$ cat src/rtl/sht40_measure_sequencer.sv
// SHT40 measurement sequencer: measure-command write, conversion wait, 6-byte read with CRC-8
// checking, driven by a one-shot request or a free-running period timer.
module sht40_measure_sequencer #(
  parameter logic [6:0]  PERIPH_ADDR   = 7'h44,
  parameter logic [7:0]  MEAS_CMD      = 8'hFD,
  parameter int unsigned CONV_CYCLES   = 20000,
  parameter int unsigned PERIOD_CYCLES = 2000000,
  parameter int unsigned MAX_RETRY     = 3,
  parameter int unsigned CNT_W         = 24
) (
  input  logic        clk,
  input  logic        Reset_N,
  input  logic        Start_Measure,
  input  logic        Periodic_Enable,
  output logic        Busy,
  output logic        Cmd_Valid,
  input  logic        Cmd_Ready,
  output logic        Cmd_Rw,
  output logic [6:0]  Cmd_Address,
  output logic [7:0]  Cmd_Data,
  output logic [2:0]  Cmd_Read_Len,
  input  logic        Master_Done,
  input  logic        Master_Nack,
  input  logic        Rx_Valid,
  input  logic [7:0]  Rx_Data,
  output logic [15:0] Temperature_Output,
  output logic [15:0] Humidity_Output,
  output logic        Result_Valid,
  output logic        CRC_Error,
  output logic        Nack_Error,
  output logic [7:0]  Sample_Count
);

  typedef enum logic [2:0] {
    StIdle, StWrReq, StWrWait, StConv, StRdReq, StRdWait, StCheck
  } state_e;

  localparam logic [CNT_W-1:0] ConvLast   = CNT_W'(CONV_CYCLES - 1);
  localparam logic [CNT_W-1:0] PeriodLast = CNT_W'(PERIOD_CYCLES - 1);
  localparam logic [7:0]       RetryMax   = 8'(MAX_RETRY);

  state_e            state_q, state_d;
  logic              pending_q, pending_d;
  logic [CNT_W-1:0]  period_q, period_d;
  logic [CNT_W-1:0]  conv_q, conv_d;
  logic [7:0]        retry_q, retry_d;
  logic [2:0]        idx_q, idx_d;
  logic [5:0][7:0]   rx_q, rx_d;
  logic [15:0]       temp_q, temp_d;
  logic [15:0]       hum_q, hum_d;
  logic              valid_q, valid_d;
  logic              crc_err_q, crc_err_d;
  logic              nack_err_q, nack_err_d;
  logic [7:0]        count_q, count_d;
  logic              period_expire;
  logic              crc_ok;

  // CRC-8, poly 0x31, init 0xFF, MSB first over one 16-bit word.
  function automatic logic [7:0] crc8(input logic [15:0] word);
    logic [7:0] crc;
    crc = 8'hFF;
    for (int i = 15; i >= 0; i--) begin
      if (crc[7] ^ word[i]) crc = {crc[6:0], 1'b0} ^ 8'h31;
      else                  crc = {crc[6:0], 1'b0};
    end
    return crc;
  endfunction

  assign crc_ok = (crc8({rx_q[0], rx_q[1]}) == rx_q[2]) &&
                  (crc8({rx_q[3], rx_q[4]}) == rx_q[5]);
  assign period_expire = Periodic_Enable && (period_q == PeriodLast);

  always_comb begin
    state_d    = state_q;
    pending_d  = pending_q;
    period_d   = '0;
    conv_d     = '0;
    retry_d    = retry_q;
    idx_d      = idx_q;
    rx_d       = rx_q;
    temp_d     = temp_q;
    hum_d      = hum_q;
    valid_d    = 1'b0;
    crc_err_d  = crc_err_q;
    nack_err_d = nack_err_q;
    count_d    = count_q;

    if (Periodic_Enable && !period_expire) period_d = period_q + 1'b1;

    // A trigger arriving in the same cycle we leave IDLE stays pending for the next run.
    if (state_q == StIdle && pending_q) pending_d = 1'b0;
    if (Start_Measure || period_expire) pending_d = 1'b1;

    unique case (state_q)
      StIdle: begin
        if (pending_q) begin
          state_d    = StWrReq;
          crc_err_d  = 1'b0;
          nack_err_d = 1'b0;
          idx_d      = '0;
          retry_d    = '0;
        end
      end
      StWrReq: if (Cmd_Ready) state_d = StWrWait;
      StWrWait: begin
        if (Master_Done) begin
          if (!Master_Nack) begin
            state_d = StConv;
            retry_d = '0;
          end else if (retry_q < RetryMax) begin
            state_d = StWrReq;
            retry_d = retry_q + 1'b1;
          end else begin
            state_d    = StIdle;
            nack_err_d = 1'b1;
          end
        end
      end
      StConv: begin
        conv_d = conv_q + 1'b1;
        if (conv_q == ConvLast) state_d = StRdReq;
      end
      StRdReq: begin
        if (Cmd_Ready) begin
          state_d = StRdWait;
          idx_d   = '0;
        end
      end
      StRdWait: begin
        if (Rx_Valid && idx_q < 3'd6) begin
          for (int i = 0; i < 6; i++) begin
            if (idx_q == 3'(i)) rx_d[i] = Rx_Data;
          end
          idx_d = idx_q + 1'b1;
        end
        if (Master_Done) begin
          if (!Master_Nack) begin
            state_d = StCheck;
          end else if (retry_q < RetryMax) begin
            state_d = StConv;
            retry_d = retry_q + 1'b1;
          end else begin
            state_d    = StIdle;
            nack_err_d = 1'b1;
          end
        end
      end
      StCheck: begin
        state_d = StIdle;
        if (idx_q == 3'd6 && crc_ok) begin
          temp_d  = {rx_q[0], rx_q[1]};
          hum_d   = {rx_q[3], rx_q[4]};
          valid_d = 1'b1;
          count_d = count_q + 1'b1;
        end else begin
          crc_err_d = 1'b1;
        end
      end
      default: state_d = StIdle;
    endcase
  end

  always_ff @(posedge clk or negedge Reset_N) begin
    if (!Reset_N) begin
      state_q    <= StIdle;
      pending_q  <= 1'b0;
      period_q   <= '0;
      conv_q     <= '0;
      retry_q    <= '0;
      idx_q      <= '0;
      rx_q       <= '0;
      temp_q     <= '0;
      hum_q      <= '0;
      valid_q    <= 1'b0;
      crc_err_q  <= 1'b0;
      nack_err_q <= 1'b0;
      count_q    <= '0;
    end else begin
      state_q    <= state_d;
      pending_q  <= pending_d;
      period_q   <= period_d;
      conv_q     <= conv_d;
      retry_q    <= retry_d;
      idx_q      <= idx_d;
      rx_q       <= rx_d;
      temp_q     <= temp_d;
      hum_q      <= hum_d;
      valid_q    <= valid_d;
      crc_err_q  <= crc_err_d;
      nack_err_q <= nack_err_d;
      count_q    <= count_d;
    end
  end

  // Command fields decode straight from state so Cmd_Valid falls with an asynchronous reset.
  assign Busy               = (state_q != StIdle);
  assign Cmd_Valid          = (state_q == StWrReq) || (state_q == StRdReq);
  assign Cmd_Rw             = (state_q == StRdReq);
  assign Cmd_Address        = PERIPH_ADDR;
  assign Cmd_Data           = (state_q == StWrReq) ? MEAS_CMD : 8'h00;
  assign Cmd_Read_Len       = (state_q == StRdReq) ? 3'd6 : 3'd0;
  assign Temperature_Output = temp_q;
  assign Humidity_Output    = hum_q;
  assign Result_Valid       = valid_q;
  assign CRC_Error          = crc_err_q;
  assign Nack_Error         = nack_err_q;
  assign Sample_Count       = count_q;

endmodule

$ cat config.mk
export PLATFORM = ihp-sg13g2
export DESIGN_NAME = sht40_measure_sequencer
export DESIGN_NICKNAME = d
export VERILOG_FILES = /design/src/rtl/sht40_measure_sequencer.sv
export SDC_FILE = /design/constraint.sdc
export NUM_CORES = 1
export LEC_CHECK = 0
export ABC_AREA = 1
export ABC_CLOCK_PERIOD_IN_PS = 2230
export BUFFER_PORTS_ARGS = -buffer_cell sg13g2_buf_2
export CAP_MARGIN = 0
export CORE_ASPECT_RATIO = 0.5
export CORE_MARGIN = 22
export CORE_UTILIZATION = 60
export DETAILED_ROUTE_END_ITERATION = 7
export PLACE_DENSITY = 0.82
export SETUP_SLACK_MARGIN = 0.05
export SLEW_MARGIN = 20
export SYNTH_ARGS = -nofsm -noshare
export SYNTH_HDL_FRONTEND = slang
export SYNTH_SLANG_ARGS = --single-unit
$ cat constraint.sdc
create_clock -name clk -period 2.23 [get_ports clk]
set_input_delay 0.1115 -clock clk [delete_from_list [all_inputs] [get_ports clk]]
set_output_delay 0.1115 -clock clk [all_outputs]
set_load 0.01 [all_outputs]
# --- Word level (Yosys, flattened, before mapping) ---
# Index checks and enable logic that the tools add are counted.
word_totals:
  regBits: 154
  memories: 0
  latchBits: 0
  inputBits: 16
  rom_bits: 0
  out_inout_bits: 64
  wordCells: 212
  ram_bits: 0
op_classes:
  n_lt_le_gt_ge: 2
  eq_ne: 28
  reduce_logical: 30
  n_bitwise: 60
  muxes: 69
  div: 0
  add_sub_neg: 5
  n_mul: 0
  n_shift: 0
op_table:
  columns: ["op", "count"]
  rows:
  - ["two-way mux 6 bit", 32]
  - ["NOT 3 bit", 30]
  - ["two-way mux 8 bit", 7]
  - ["adder 24 x 1 -> 24 bit, second input constant", 2]
  - ["two-way mux 24 bit", 2]
  - ["two-way mux 3 bit", 11]
  - ["XOR 1 bit", 26]
  - ["== test 24 x 15 -> 1 bit, second input constant", 1]
  - ["== test 24 x 21 -> 1 bit, second input constant", 1]
  - ["one-hot mux 8 bit (3 select lines)", 1]
  - ["AND reduction 3 bit", 7]
  - ["inequality test 2 bit, second input constant", 10]
  - ["== test 3 bit, second input constant", 6]
  - ["one-hot mux 3 bit (6 select lines)", 1]
  - ["adder 8 x 1 -> 8 bit, second input constant", 2]
  - ["== test 8 bit", 2]
  - ["== test 3 x 2 -> 1 bit, second input constant", 4]
  - ["two-way mux 1 bit", 10]
  - ["AND reduction 5 bit", 2]
  - ["one-hot mux 3 bit (3 select lines)", 1]
  - ["nonzero test 3 bit", 3]
  - ["< comparator 8 x 2 -> 1 bit, second input constant", 1]
  - ["== test 3 x 1 -> 1 bit, second input constant", 2]
  - ["logical AND 1 bit", 6]
  - ["14 further kinds", 24]

# --- Logic depth before layout (Yosys ltp) ---
# Gate-level depths: netlist (run 1).
depth:
  ltp_word: 36
  mapped_depth: 23
  depth_no_buf: 20

# --- Worst setup path after synthesis (run 1) ---
# No wires, ideal clock.
synth_timing:
  path_kind: "register to register"
  from: "reg rx_q[5] (netlist bit)"
  to: "reg count_q[0] (netlist: Sample_Count[0])"
  arrival_ns: 1.812
  path_stages_with_launch: 19
  setup_ns: 0.124
  n_path_buf: 3
  required_time_ns: 2.106
  slack_ns: 0.294
  period_less_slack_ns: 1.936
  path_cell_list: "dfrbpq_1 > buf_8 > xnor2_1 > xnor2_1 > nand2_2 > nand2_2 > nand2_2 > nand2_2 > xnor2_1 > nor2_2 > nor2_2 > nand2_2 > nor2_2 > nand3_1 > nor2_2 > nand2_2 > buf_16 > buf_16 > xnor2_1"
synth_between:
  elab_chain_len: 22
  elab_cells_between_ends: 39
synth_rtl:
  columns: ["element", "line_no", "source"]
  rows:
  - ["from (decl)", "48", "logic [5:0][7:0] rx_q, rx_d;"]
  - ["from (signal assigned)", "185", "rx_q <= rx_d;"]
  - ["XOR 1 bit *", "63", "if (crc[7] ^ word[i]) crc = {crc[6:0], 1'b0} ^ 8'h31;"]
  - ["two-way mux 6 bit *", "63", null]
  - ["two-way mux 6 bit (3 in series)", "63", null]
  - ["NOT 3 bit (no line)", null, null]
  - ["two-way mux 6 bit", "63", null]
  - ["NOT 3 bit (no line)", null, null]
  - ["two-way mux 6 bit", "63", null]
  - ["XOR 1 bit", "63", null]
  - ["two-way mux 6 bit (4 in series)", "63", null]
  - ["NOT 3 bit (no line)", null, null]
  - ["two-way mux 6 bit", "63", null]
  - ["NOT 3 bit (no line)", null, null]
  - ["two-way mux 6 bit", "63", null]
  - ["== test 8 bit *", "69", "assign crc_ok = (crc8({rx_q[0], rx_q[1]}) == rx_q[2]) &&"]
  - ["logical AND 1 bit *", "69", null]
  - ["logical AND 1 bit *", "150", "if (idx_q == 3'd6 && crc_ok) begin"]
  - ["AND reduction 2 bit (no line) *", null, null]
  - ["to (signal assigned)", "191", "count_q <= count_d;"]
  - ["to (decl)", "54", "logic [7:0] count_q, count_d;"]
# Mark *: on every way between the ends. The rest lies on a longest branch, timed or not.
# A chain may end at the register's enable or synchronous reset.

# --- Worst setup path in the final report (run 1) ---
layout_timing:
  from: "reg rx_q[7] (netlist bit)"
  to: "reg hum_q[0] (netlist: Humidity_Output[0])"
layout_between:
  elab_chain_len: 21
  elab_cells_between_ends: 44
layout_rtl:
  columns: ["element", "line_no", "source"]
  rows:
  - ["two-way mux 6 bit *", "63", null]
  - ["NOT 3 bit (no line) (tied with other cells)", null, null]
  - ["two-way mux 6 bit", "63", null]
  - ["XOR 1 bit or two-way mux 6 bit (tied branches)", "63", null]
  - ["two-way mux 6 bit or NOT 3 bit (tied branches)", null, null]
  - ["two-way mux 6 bit", "63", null]
  - ["two-way mux 6 bit or NOT 3 bit (tied branches)", null, null]
  - ["two-way mux 6 bit", "63", null]
  - ["[... 5 more ...]", null, null]
  - ["two-way mux 6 bit or NOT 3 bit (tied branches)", null, null]
  - ["two-way mux 6 bit", "63", null]
  - ["two-way mux 6 bit or NOT 3 bit (tied branches)", null, null]
  - ["two-way mux 6 bit", "63", null]
  - ["== test 8 bit *", "69", null]
  - ["logical AND 1 bit *", "69", null]
  - ["logical AND 1 bit *", "150", null]
  - ["AND reduction 2 bit (no line) *", null, null]
  - ["to (signal assigned)", "187", "hum_q <= hum_d;"]
  - ["to (decl)", "50", "logic [15:0] hum_q, hum_d;"]
# Marked as above.

==> impl_metrics.env, run 1 <==
export IMPL_synthFlopType="dfrbpq_1"
export IMPL_antenna_found_initial=0
export IMPL_first_global_vias=7047
export IMPL_relSlewSlack=0.8468
export IMPL_startpoint_type="flop"
export IMPL_finalCriticalPeriod_ns=2.181
export IMPL_gp_congestion=0.5083
export IMPL_io_pins=80
export IMPL_post_drt_wl_per_cell_microns=24.38
export IMPL_row_count=29
export IMPL_grt_ovfl_total=0
export IMPL_nets=1251
export IMPL_clock_sinks=154
export IMPL_synth_top_area_share=0.4851
export IMPL_slew_viol_final=0
export IMPL_die_w_microns=271.7
export IMPL_start_util=0.6235
export IMPL_final_cell_mix="201 x nand2_1, 143 x dfrbpq_1, 122 x inv_1, 91 x o21ai_1, 91 x buf_1"
export IMPL_drv_fanout=1
export IMPL_synth_area_leaders="dfrbpq_1 49%, nand2_1 11%, xnor2_1 5.8%, o21ai_1 5.3%, inv_1 4.1%"
export IMPL_clock_path_buffers=3
export IMPL_dp_cells=1129
export IMPL_area_growth_pct=16.31
export IMPL_coreArea_sq_um=24940
export IMPL_tns_ns=0
export IMPL_syn_cell_area_sq_um=15550
export IMPL_dp_hpwl_microns=21240
export IMPL_setup_viol=0
export IMPL_drtIter0Drc=437
export IMPL_tightest_slew_ns=0.3841
export IMPL_syn_area_per_cell_sq_um=14.92
export IMPL_ys_types=32
export IMPL_final_common_cell="nand2_1"
export IMPL_numCtsBuffers=49
export IMPL_synth_seq_cells=154
export IMPL_report_final_hold_viol_count=0
export IMPL_status="complete, but fails checks"
export IMPL_yosysSeqAreaShare=0.4851
export IMPL_fmax_mhz=458.5
export IMPL_path_class="reg -> reg"
export IMPL_multi_input_area_sq_um=6724
export IMPL_antennaDiodeCount=0
export IMPL_grt_util_all_layers=0.08837
export IMPL_ctsRootBufferMaster="buf_8"
export IMPL_rsz0062_at_grt="true"
export IMPL_hold_path_class="in -> async"
export IMPL_drcViolationCount=0
export IMPL_regArea_sq_um=7564
export IMPL_h_tree_depth=5
export IMPL_crit_fanout=6
export IMPL_violations="fanout limit"
export IMPL_die_h_microns=157.8
export IMPL_fill_cells=1044
export IMPL_skew_ns=0.01251
export IMPL_synth_cells=1042
export IMPL_grt_start_max_net_pins=17
export IMPL_drive_gt1_frac=0.2066
export IMPL_dr_pass1_iters=5
export IMPL_cap_violations=0
export IMPL_avgViaCountPerCell=6.069
export IMPL_ys_warn_count=1
export IMPL_post_route_period_util=0.9780
export IMPL_worstPathRequired_ns=2.46
export IMPL_fin_cells=1239
export IMPL_insertion_delay_ns=0.37
export IMPL_clk_pin_slew_worst_paths_ns=0.03
export IMPL_wirelength_microns=30210
export IMPL_dr_total_vias=7519
export IMPL_crit_arrival_ns=2.41
export IMPL_detail_route_antenna_nets=0
export IMPL_grt_pass1_wl_microns=45140
export IMPL_taps=0
export IMPL_cp_end_kind="flop"
export IMPL_die_area_sq_um=42880
export IMPL_synth_area_leader_cell="dfrbpq_1"
export IMPL_cts_tree="done"
export IMPL_portBuffers=70
[path summary, 6_finish.rpt]
check                                            start                        endpoint  slack (ns)  cells past startpoint
worst max register to register     rx_q[7]$_DFFE_PN0P_  Humidity_Output[0]$_DFFE_PN0P_        0.05                     17
worst max-delay path               rx_q[7]$_DFFE_PN0P_  Humidity_Output[0]$_DFFE_PN0P_        0.05                     17
worst min register to register  retry_q[4]$_DFFE_PN0P_          retry_q[4]$_DFFE_PN0P_        0.27                      2
min in group clk                            Rx_Data[5]            rx_q[45]$_DFFE_PN0P_        0.05                      3
worst min-delay path                           Reset_N          retry_q[6]$_DFFE_PN0P_        0.02                      1
max in group asynchronous                      Reset_N             conv_q[1]$_DFF_PN0_        1.43                      4
[Yosys cell counts, drive strengths merged (13+ instances only)]
cell and instances:
a21oi 25, buf 49, dfrbpq 154, inv 116
nand2 281, nand3 52, nor2 90, nor2b 20
nor3 57, o21ai 91, xnor2 62, xor2 13
[layout make-up]
cell class              count  share of cell area
multi-input cells         721              0.3718
tie cells                   9            0.003611
inverters                 116             0.03491
clock buffers              49             0.08316
clock inverters             6            0.001806
flip-flops and latches    154              0.4182
repair buffers            184             0.08657
[worst max-delay path, stage by stage (launching register included)]
cell and delay, ns:
dfrbpq_2 0.21, xnor2_1 0.14, buf_2 0.13, xnor2_1 0.11, buf_1 0.12, buf_1 0.08, buf_1 0.07, xnor2_1 0.09
xnor2_1 0.12, xnor2_1 0.18, nand2_1 0.12, nand2_1 0.07, nand3_1 0.13, nor2_2 0.10, nand2_2 0.06, buf_4 0.10
buf_2 0.11, o21ai_1 0.11
[per-layer routing]
metal   global-route usage  routed length [microns]  part of all wire  up-vias
Metal5                   0                       35            0.0012        -
Metal2              0.2237                    16040              0.53     3454
Metal4            0.001049                     1274             0.042        4
Metal1                   -                        -                 -     3791
Metal3              0.1393                    12860              0.43      270
[kinds of logic after synthesis]
group | synth area share
DFF | 0.4851
and+or+nand+nor | 0.2864
other | 0.0009334
buffers and inverters | 0.08832
xor gates and xnor gates | 0.07000
AOI/OAI and AO/OA | 0.06918
[metrics by stage]
| stage | hold WS, ns | utilization | setup slack (ns) | area [sq um] |
|---|---|---|---|---|
| global route | 0.01121 | 0.7252 | -0.06661 | 18090 |
| detailed placement | 0.2617 | 0.6391 | -0.04015 | 15940 |
| global placement | 0.2580 | 0.6391 | 0.1177 | 15940 |
| finish | 0.02412 | 0.7252 | 0.04905 | 18090 |
| CTS | 0.01348 | 0.7064 | 0.06289 | 17620 |
| floorplan | 0.2085 | - | 0.2944 | 15600 |
[flip-flops by register name (all words and copies together) (netlist names)]
signal	count
period_q	24
Humidity_Output	16
Sample_Count	8
rx_q	48
CRC_Error	1
retry_q	8
pending_q	1
conv_q	24
idx_q	3
Nack_Error	1
Result_Valid	1
state_q	3
Temperature_Output	16
[what timing repair did]
item / CTS / global route
setup buffers: 13 / 40
resized for setup: 4 / 52
hold buffers: 2 / 0
pin swaps: 10 / 35
endpoints found under the setup margin: 38 / 48
hold endpoints to repair: 3 / 0
Power of run 1 is left out: the tool's default activity adds up to more than one toggle a clock period on the data nets, which glitch-free logic cannot reach.
==> run 2: changes to the inputs <==
--- a/config.mk
+++ b/config.mk
@@ -14,7 +14,7 @@
 export CORE_UTILIZATION = 60
 export DETAILED_ROUTE_END_ITERATION = 7
 export PLACE_DENSITY = 0.82
-export SETUP_SLACK_MARGIN = 0.05
+export SETUP_SLACK_MARGIN = 0.02
 export SLEW_MARGIN = 20
 export SYNTH_ARGS = -nofsm -noshare
 export SYNTH_HDL_FRONTEND = slang
==> impl_metrics.env, run 2 (synthesis gave the netlist of run 1 again) <==
export IMPL_status="complete, but fails checks"
export IMPL_violations="fanout limit"
export IMPL_multi_input_area_sq_um=6666
export IMPL_antenna_found_initial=0
export IMPL_gp_congestion=0.5083
export IMPL_drtIter0Drc=424
export IMPL_cap_violations=0
export IMPL_grt_ovfl_total=0
export IMPL_start_util=0.6235
export IMPL_hold_path_class="in -> async"
export IMPL_io_pins=80
export IMPL_skew_ns=0.009069
export IMPL_finalCriticalPeriod_ns=2.209
export IMPL_drv_fanout=1
export IMPL_timing_rr_end="Humidity_Output[0]$_DFFE_PN0P_"
export IMPL_area_growth_pct=15.75
export IMPL_worstPathRequired_ns=2.45
export IMPL_portBuffers=70
export IMPL_first_global_vias=7045
export IMPL_dp_hpwl_microns=21240
export IMPL_fill_cells=1063
export IMPL_coreArea_sq_um=24940
export IMPL_gr_usage_metal4=0.001049
export IMPL_drive_gt1_frac=0.1916
export IMPL_numCtsBuffers=49
export IMPL_clk_pin_slew_worst_paths_ns=0.02
export IMPL_cts_tree="done"
export IMPL_grt_start_max_net_pins=17
export IMPL_setup_viol=0
export IMPL_ctsRootBufferMaster="buf_8"
export IMPL_path_class="reg -> reg"
export IMPL_insertion_delay_ns=0.37
export IMPL_h_tree_depth=5
export IMPL_wirelength_microns=29440
export IMPL_die_area_sq_um=42880
export IMPL_report_final_hold_viol_count=0
export IMPL_clock_path_buffers=3
export IMPL_regArea_sq_um=7562
export IMPL_cp_end_kind="flop"
export IMPL_grt_util_all_layers=0.08837
export IMPL_largest_registers="rx_q (48), conv_q (24), period_q (24)"
export IMPL_dr_total_vias=7403
export IMPL_clock_sinks=154
export IMPL_startpoint_type="flop"
export IMPL_use_metal3=0.1393
export IMPL_die_h_microns=157.8
export IMPL_rr_worst_depth=19
export IMPL_detail_route_antenna_nets=0
export IMPL_final_common_cell="nand2_1"
export IMPL_crit_arrival_ns=2.43
export IMPL_r2r_slack_ns=0.02
export IMPL_top_register="rx_q"
export IMPL_relSlewSlack=0.8505
export IMPL_dr_pass1_iters=4
export IMPL_row_count=29
export IMPL_nets=1249
export IMPL_taps=0
export IMPL_tightest_slew_ns=0.3749
export IMPL_grtUsagemetal2=0.2237
export IMPL_post_route_period_util=0.9904
export IMPL_antennaDiodeCount=0
export IMPL_timing_hold_ws_ns=0.03155
export IMPL_grt_pass1_wl_microns=45140
export IMPL_r2r_start="rx_q[4]$_DFFE_PN0P_"
export IMPL_crit_fanout=6
export IMPL_avgViaCountPerCell=5.985
export IMPL_largest_reg_flops=48
export IMPL_post_drt_wl_per_cell_microns=23.80
export IMPL_slew_viol_final=0
export IMPL_fmax_mhz=452.8
export IMPL_drcViolationCount=0
export IMPL_final_cell_mix="216 x nand2_1, 144 x dfrbpq_1, 122 x inv_1, 91 x o21ai_1, 91 x buf_1"
export IMPL_die_w_microns=271.7
export IMPL_grt_busiest_layer="Metal2"
[run 2: final cells by class]
cell class / instances / area share
Clock buffer: 49 / 0.08356
Clock inverter: 6 / 0.001814
Inverter: 116 / 0.03508
Multi-Input combinational cell: 721 / 0.3703
Sequential cell: 154 / 0.4201
Tie cell: 9 / 0.003629
Timing Repair Buffer: 182 / 0.08548
[run 2: routing by layer]
layer   wire length [microns]  part of all wire
Metal5                     35            0.0012
Metal4                   1091             0.037
Metal3                  12630              0.43
Metal2                  15680              0.53
[run 2: worst max-delay path, cell delays in order (launching register included)]
cell and delay, ns:
dfrbpq_2 0.21, xnor2_1 0.13, buf_2 0.13, xnor2_1 0.11, buf_1 0.13, nand2_1 0.12
nand2_2 0.09, nand2_1 0.08, nand3_1 0.06, nand2_2 0.11, buf_1 0.10, nand2_1 0.06
nand3_1 0.09, nand2_1 0.06, nand3_1 0.12, nor2_2 0.09, nand2_2 0.06, buf_4 0.10
buf_2 0.11, o21ai_1 0.11
[run 2: stage by stage]
step	worst slack, ns	std cells	utilization	cell area [sq um]	TNS (ns)
after floorplan	0.2944	1049	-	15600	0
after global placement	0.1177	1129	0.6391	15940	0
after detailed placement	-0.04015	1129	0.6391	15940	-0.05443
after CTS	0.03739	1198	0.7060	17610	0
after global routing	-0.1684	1237	0.7217	18000	-5.079
final	0.02143	1237	0.7217	18000	0
[run 2: worst max path at each step]
stage | start | end | slack (ns) | cells after the start
2_1_floorplan | rx_q[5]$_DFFE_PN0P_ | Sample_Count[0]$_DFFE_PN0P_ | 0.29 | 18
3_3_place_gp | rx_q[31]$_DFFE_PN0P_ | Temperature_Output[14]$_DFFE_PN0P_ | 0.12 | 20
3_5_place_dp | rx_q[5]$_DFFE_PN0P_ | Temperature_Output[14]$_DFFE_PN0P_ | -0.04 | 16
4_1_cts | rx_q[6]$_DFFE_PN0P_ | Temperature_Output[14]$_DFFE_PN0P_ | 0.04 | 16
5_1_grt | rx_q[4]$_DFFE_PN0P_ | Temperature_Output[4]$_DFFE_PN0P_ | -0.17 | 19
6_report | rx_q[4]$_DFFE_PN0P_ | Humidity_Output[0]$_DFFE_PN0P_ | 0.02 | 19
[run 2: what timing repair did]
item / CTS / global route
setup buffers: 12 / 39
hold buffers: 2 / 0
pin swaps: 8 / 28
endpoints found under the setup margin: 38 / 47
gates resized for setup: 3 / 34
gates cloned: 0 / 0
hold endpoints to repair: 3 / 0
Power of run 2 is left out for the same reason.
==> run 3: changes to the inputs <==
--- a/config.mk
+++ b/config.mk
@@ -9,11 +9,13 @@
 export ABC_CLOCK_PERIOD_IN_PS = 2230
 export BUFFER_PORTS_ARGS = -buffer_cell sg13g2_buf_2
 export CAP_MARGIN = 0
+export CELL_PAD_IN_SITES_DETAIL_PLACEMENT = 2
+export CELL_PAD_IN_SITES_GLOBAL_PLACEMENT = 2
 export CORE_ASPECT_RATIO = 0.5
 export CORE_MARGIN = 22
-export CORE_UTILIZATION = 60
+export CORE_UTILIZATION = 39
 export DETAILED_ROUTE_END_ITERATION = 7
-export PLACE_DENSITY = 0.82
+export PLACE_DENSITY_LB_ADDON = 0.1
 export SETUP_SLACK_MARGIN = 0.02
 export SLEW_MARGIN = 20
 export SYNTH_ARGS = -nofsm -noshare
==> constraint.sdc (replaced) <==
create_clock -name clk -period 2.23 [get_ports clk]
set_input_delay 0.1115 -clock clk [delete_from_list [all_inputs] [get_ports clk]]
set_output_delay 0.1115 -clock clk [all_outputs]
set_load 0.1 [all_outputs]
==> impl_metrics.env, run 3 (synthesis gave the netlist of run 1 again) <==
export IMPL_drtIter0Drc=320
export IMPL_cap_violations=0
export IMPL_timing_hold_ws_ns=0.07845
export IMPL_leakagePower_nw=1350
export IMPL_drv_fanout=1
export IMPL_insertion_delay_ns=0.29
export IMPL_avgViaCountPerCell=5.736
export IMPL_clk_pin_slew_worst_paths_ns=0.02
export IMPL_h_tree_depth=5
export IMPL_drive_gt1_frac=0.2309
export IMPL_rr_worst_depth=20
export IMPL_numCtsBuffers=49
export IMPL_grt_pass1_wl_microns=54970
export IMPL_portBuffers=70
export IMPL_largest_registers="rx_q (48), conv_q (24), period_q (24)"
export IMPL_fill_cells=2488
export IMPL_startpoint_type="flop"
export IMPL_antennaDiodeCount=0
export IMPL_grt_ovfl_total=0
export IMPL_taps=0
export IMPL_report_final_hold_viol_count=0
export IMPL_worstPathRequired_ns=2.38
export IMPL_power_density_nw_per_um2=919.6
export IMPL_row_count=37
export IMPL_top_register="rx_q"
export IMPL_coreArea_sq_um=39470
export IMPL_tightest_slew_ns=0.5431
export IMPL_fmax_mhz=438.3
export IMPL_post_route_period_util=1.023
export IMPL_skew_ns=0.01049
export IMPL_wirelength_microns=37210
export IMPL_dr_total_vias=7503
export IMPL_setup_viol=9
export IMPL_io_pins=80
export IMPL_dr_pass1_iters=4
export IMPL_clock_path_buffers=3
export IMPL_ctsRootBufferMaster="buf_16"
export IMPL_slew_viol_final=0
export IMPL_nets=1320
export IMPL_path_class="reg -> reg"
export IMPL_detail_route_antenna_nets=0
export IMPL_die_h_microns=185.2
export IMPL_antenna_found_initial=0
export IMPL_post_drt_wl_per_cell_microns=28.45
export IMPL_crit_arrival_ns=2.43
export IMPL_grt_start_max_net_pins=17
export IMPL_die_area_sq_um=60450
export IMPL_clock_sinks=154
export IMPL_start_util=0.3940
export IMPL_drcViolationCount=0
export IMPL_fin_ws_ns=-0.05155
export IMPL_grt_util_all_layers=0.07712
export IMPL_crit_fanout=8
export IMPL_cts_tree="done"
export IMPL_relSlewSlack=0.7834
export IMPL_final_common_cell="nand2_1"
export IMPL_total_power_mw=18.09
export IMPL_violations="fanout limit, setup timing"
export IMPL_cp_end_kind="flop"
export IMPL_gp_congestion=0.5002
export IMPL_finalCriticalPeriod_ns=2.282
export IMPL_ir_drop_mv=33.66
export IMPL_dp_hpwl_microns=26240
export IMPL_final_cell_mix="176 x nand2_1, 147 x buf_1, 142 x dfrbpq_1, 122 x inv_1, 105 x nand2_2"
export IMPL_rsz0062_at_grt="true"
export IMPL_area_growth_pct=26.46
export IMPL_first_global_vias=8103
export IMPL_hold_path_class="in -> async"
export IMPL_die_w_microns=326.4
export IMPL_largest_reg_flops=48
export IMPL_status="complete, but fails checks"
run 3: cell types whose count changed in the layout (fill, tap and decap cells not counted), sizes merged:
| cell | change |
|---|---|
| buf | +71 |
run 3: stage by stage:
step	util	std cells	setup WS, ns	area, sq um	setup TNS [ns]
floorplan	-	1049	0.1164	15610	0
global placement	0.4110	1153	-0.06827	16220	-1.609
detailed placement	0.4110	1153	-0.1712	16220	-4.287
CTS	0.4739	1230	0.02235	18710	0
global route	0.4982	1308	-0.1588	19670	-4.373
finish	0.4982	1308	-0.05155	19670	-0.1684
run 3: path summary, 6_finish.rpt:
check                                         start  slack [ns]                         endpoint
worst min register to register  conv_q[0]$_DFF_PN0_        0.27              conv_q[0]$_DFF_PN0_
min in group clk                        Master_Nack        0.14           state_q[1]$_DFFE_PN0P_
worst max-delay path            rx_q[3]$_DFFE_PN0P_       -0.05  Humidity_Output[15]$_DFFE_PN0P_
worst min-delay path                        Reset_N        0.08            period_q[8]$_DFF_PN0_
worst max register to register  rx_q[3]$_DFFE_PN0P_       -0.05  Humidity_Output[15]$_DFFE_PN0P_
max in group asynchronous                   Reset_N        1.35             rx_q[17]$_DFFE_PN0P_
run 3: worst max-delay path: stages (launching register included):
cell	delay, ns
dfrbpq_2	0.22
xnor2_1	0.19
xnor2_1	0.21
buf_2	0.14
nand2_2	0.06
nand2_2	0.06
nand2_2	0.06
nand2_2	0.06
xnor2_1	0.15
nor2_2	0.09
nor2_2	0.08
nand2_2	0.06
nor2_2	0.06
nand3_1	0.11
nor2_2	0.10
nand2_2	0.06
buf_8	0.10
buf_16	0.08
buf_16	0.07
buf_1	0.07
o21ai_1	0.10
run 3: per-layer routing:
layer / vias to the layer above / GRT usage / wire (microns)
Metal1: 3925 / - / -
Metal2: 3520 / 0.1973 / 21860
Metal3: 52 / 0.1203 / 15090
Metal4: 6 / 0 / 246
Metal5: - / 0 / 16
run 3: what timing repair did:
item / 4_1_cts / 5_1_grt
pin swaps: 15 / 67
resized for setup: 15 / 74
hold endpoints to repair: 2 / 0
hold buffers: 2 / 0
setup endpoints to repair: 38 / 54
setup buffers: 20 / 80
run 3: layout make-up:
type | count | area (sq um) | share of cell area
sequential | 154 | 7566 | 0.3847
multi-input combinational | 721 | 6844 | 0.3480
clock inverter | 6 | 32.66 | 0.001661
inverter | 116 | 631.4 | 0.03211
clock buffer | 49 | 2223 | 0.1130
tie | 9 | 65.32 | 0.003321
timing repair buffer | 253 | 2304 | 0.1172
run 3: where the power goes:
group          internal (mW)  switching (mW)
Sequential              4.27           0.257
Combinational           3.64            5.57
Clock                   3.19            1.15
Power figures use the tool's default switching activity.
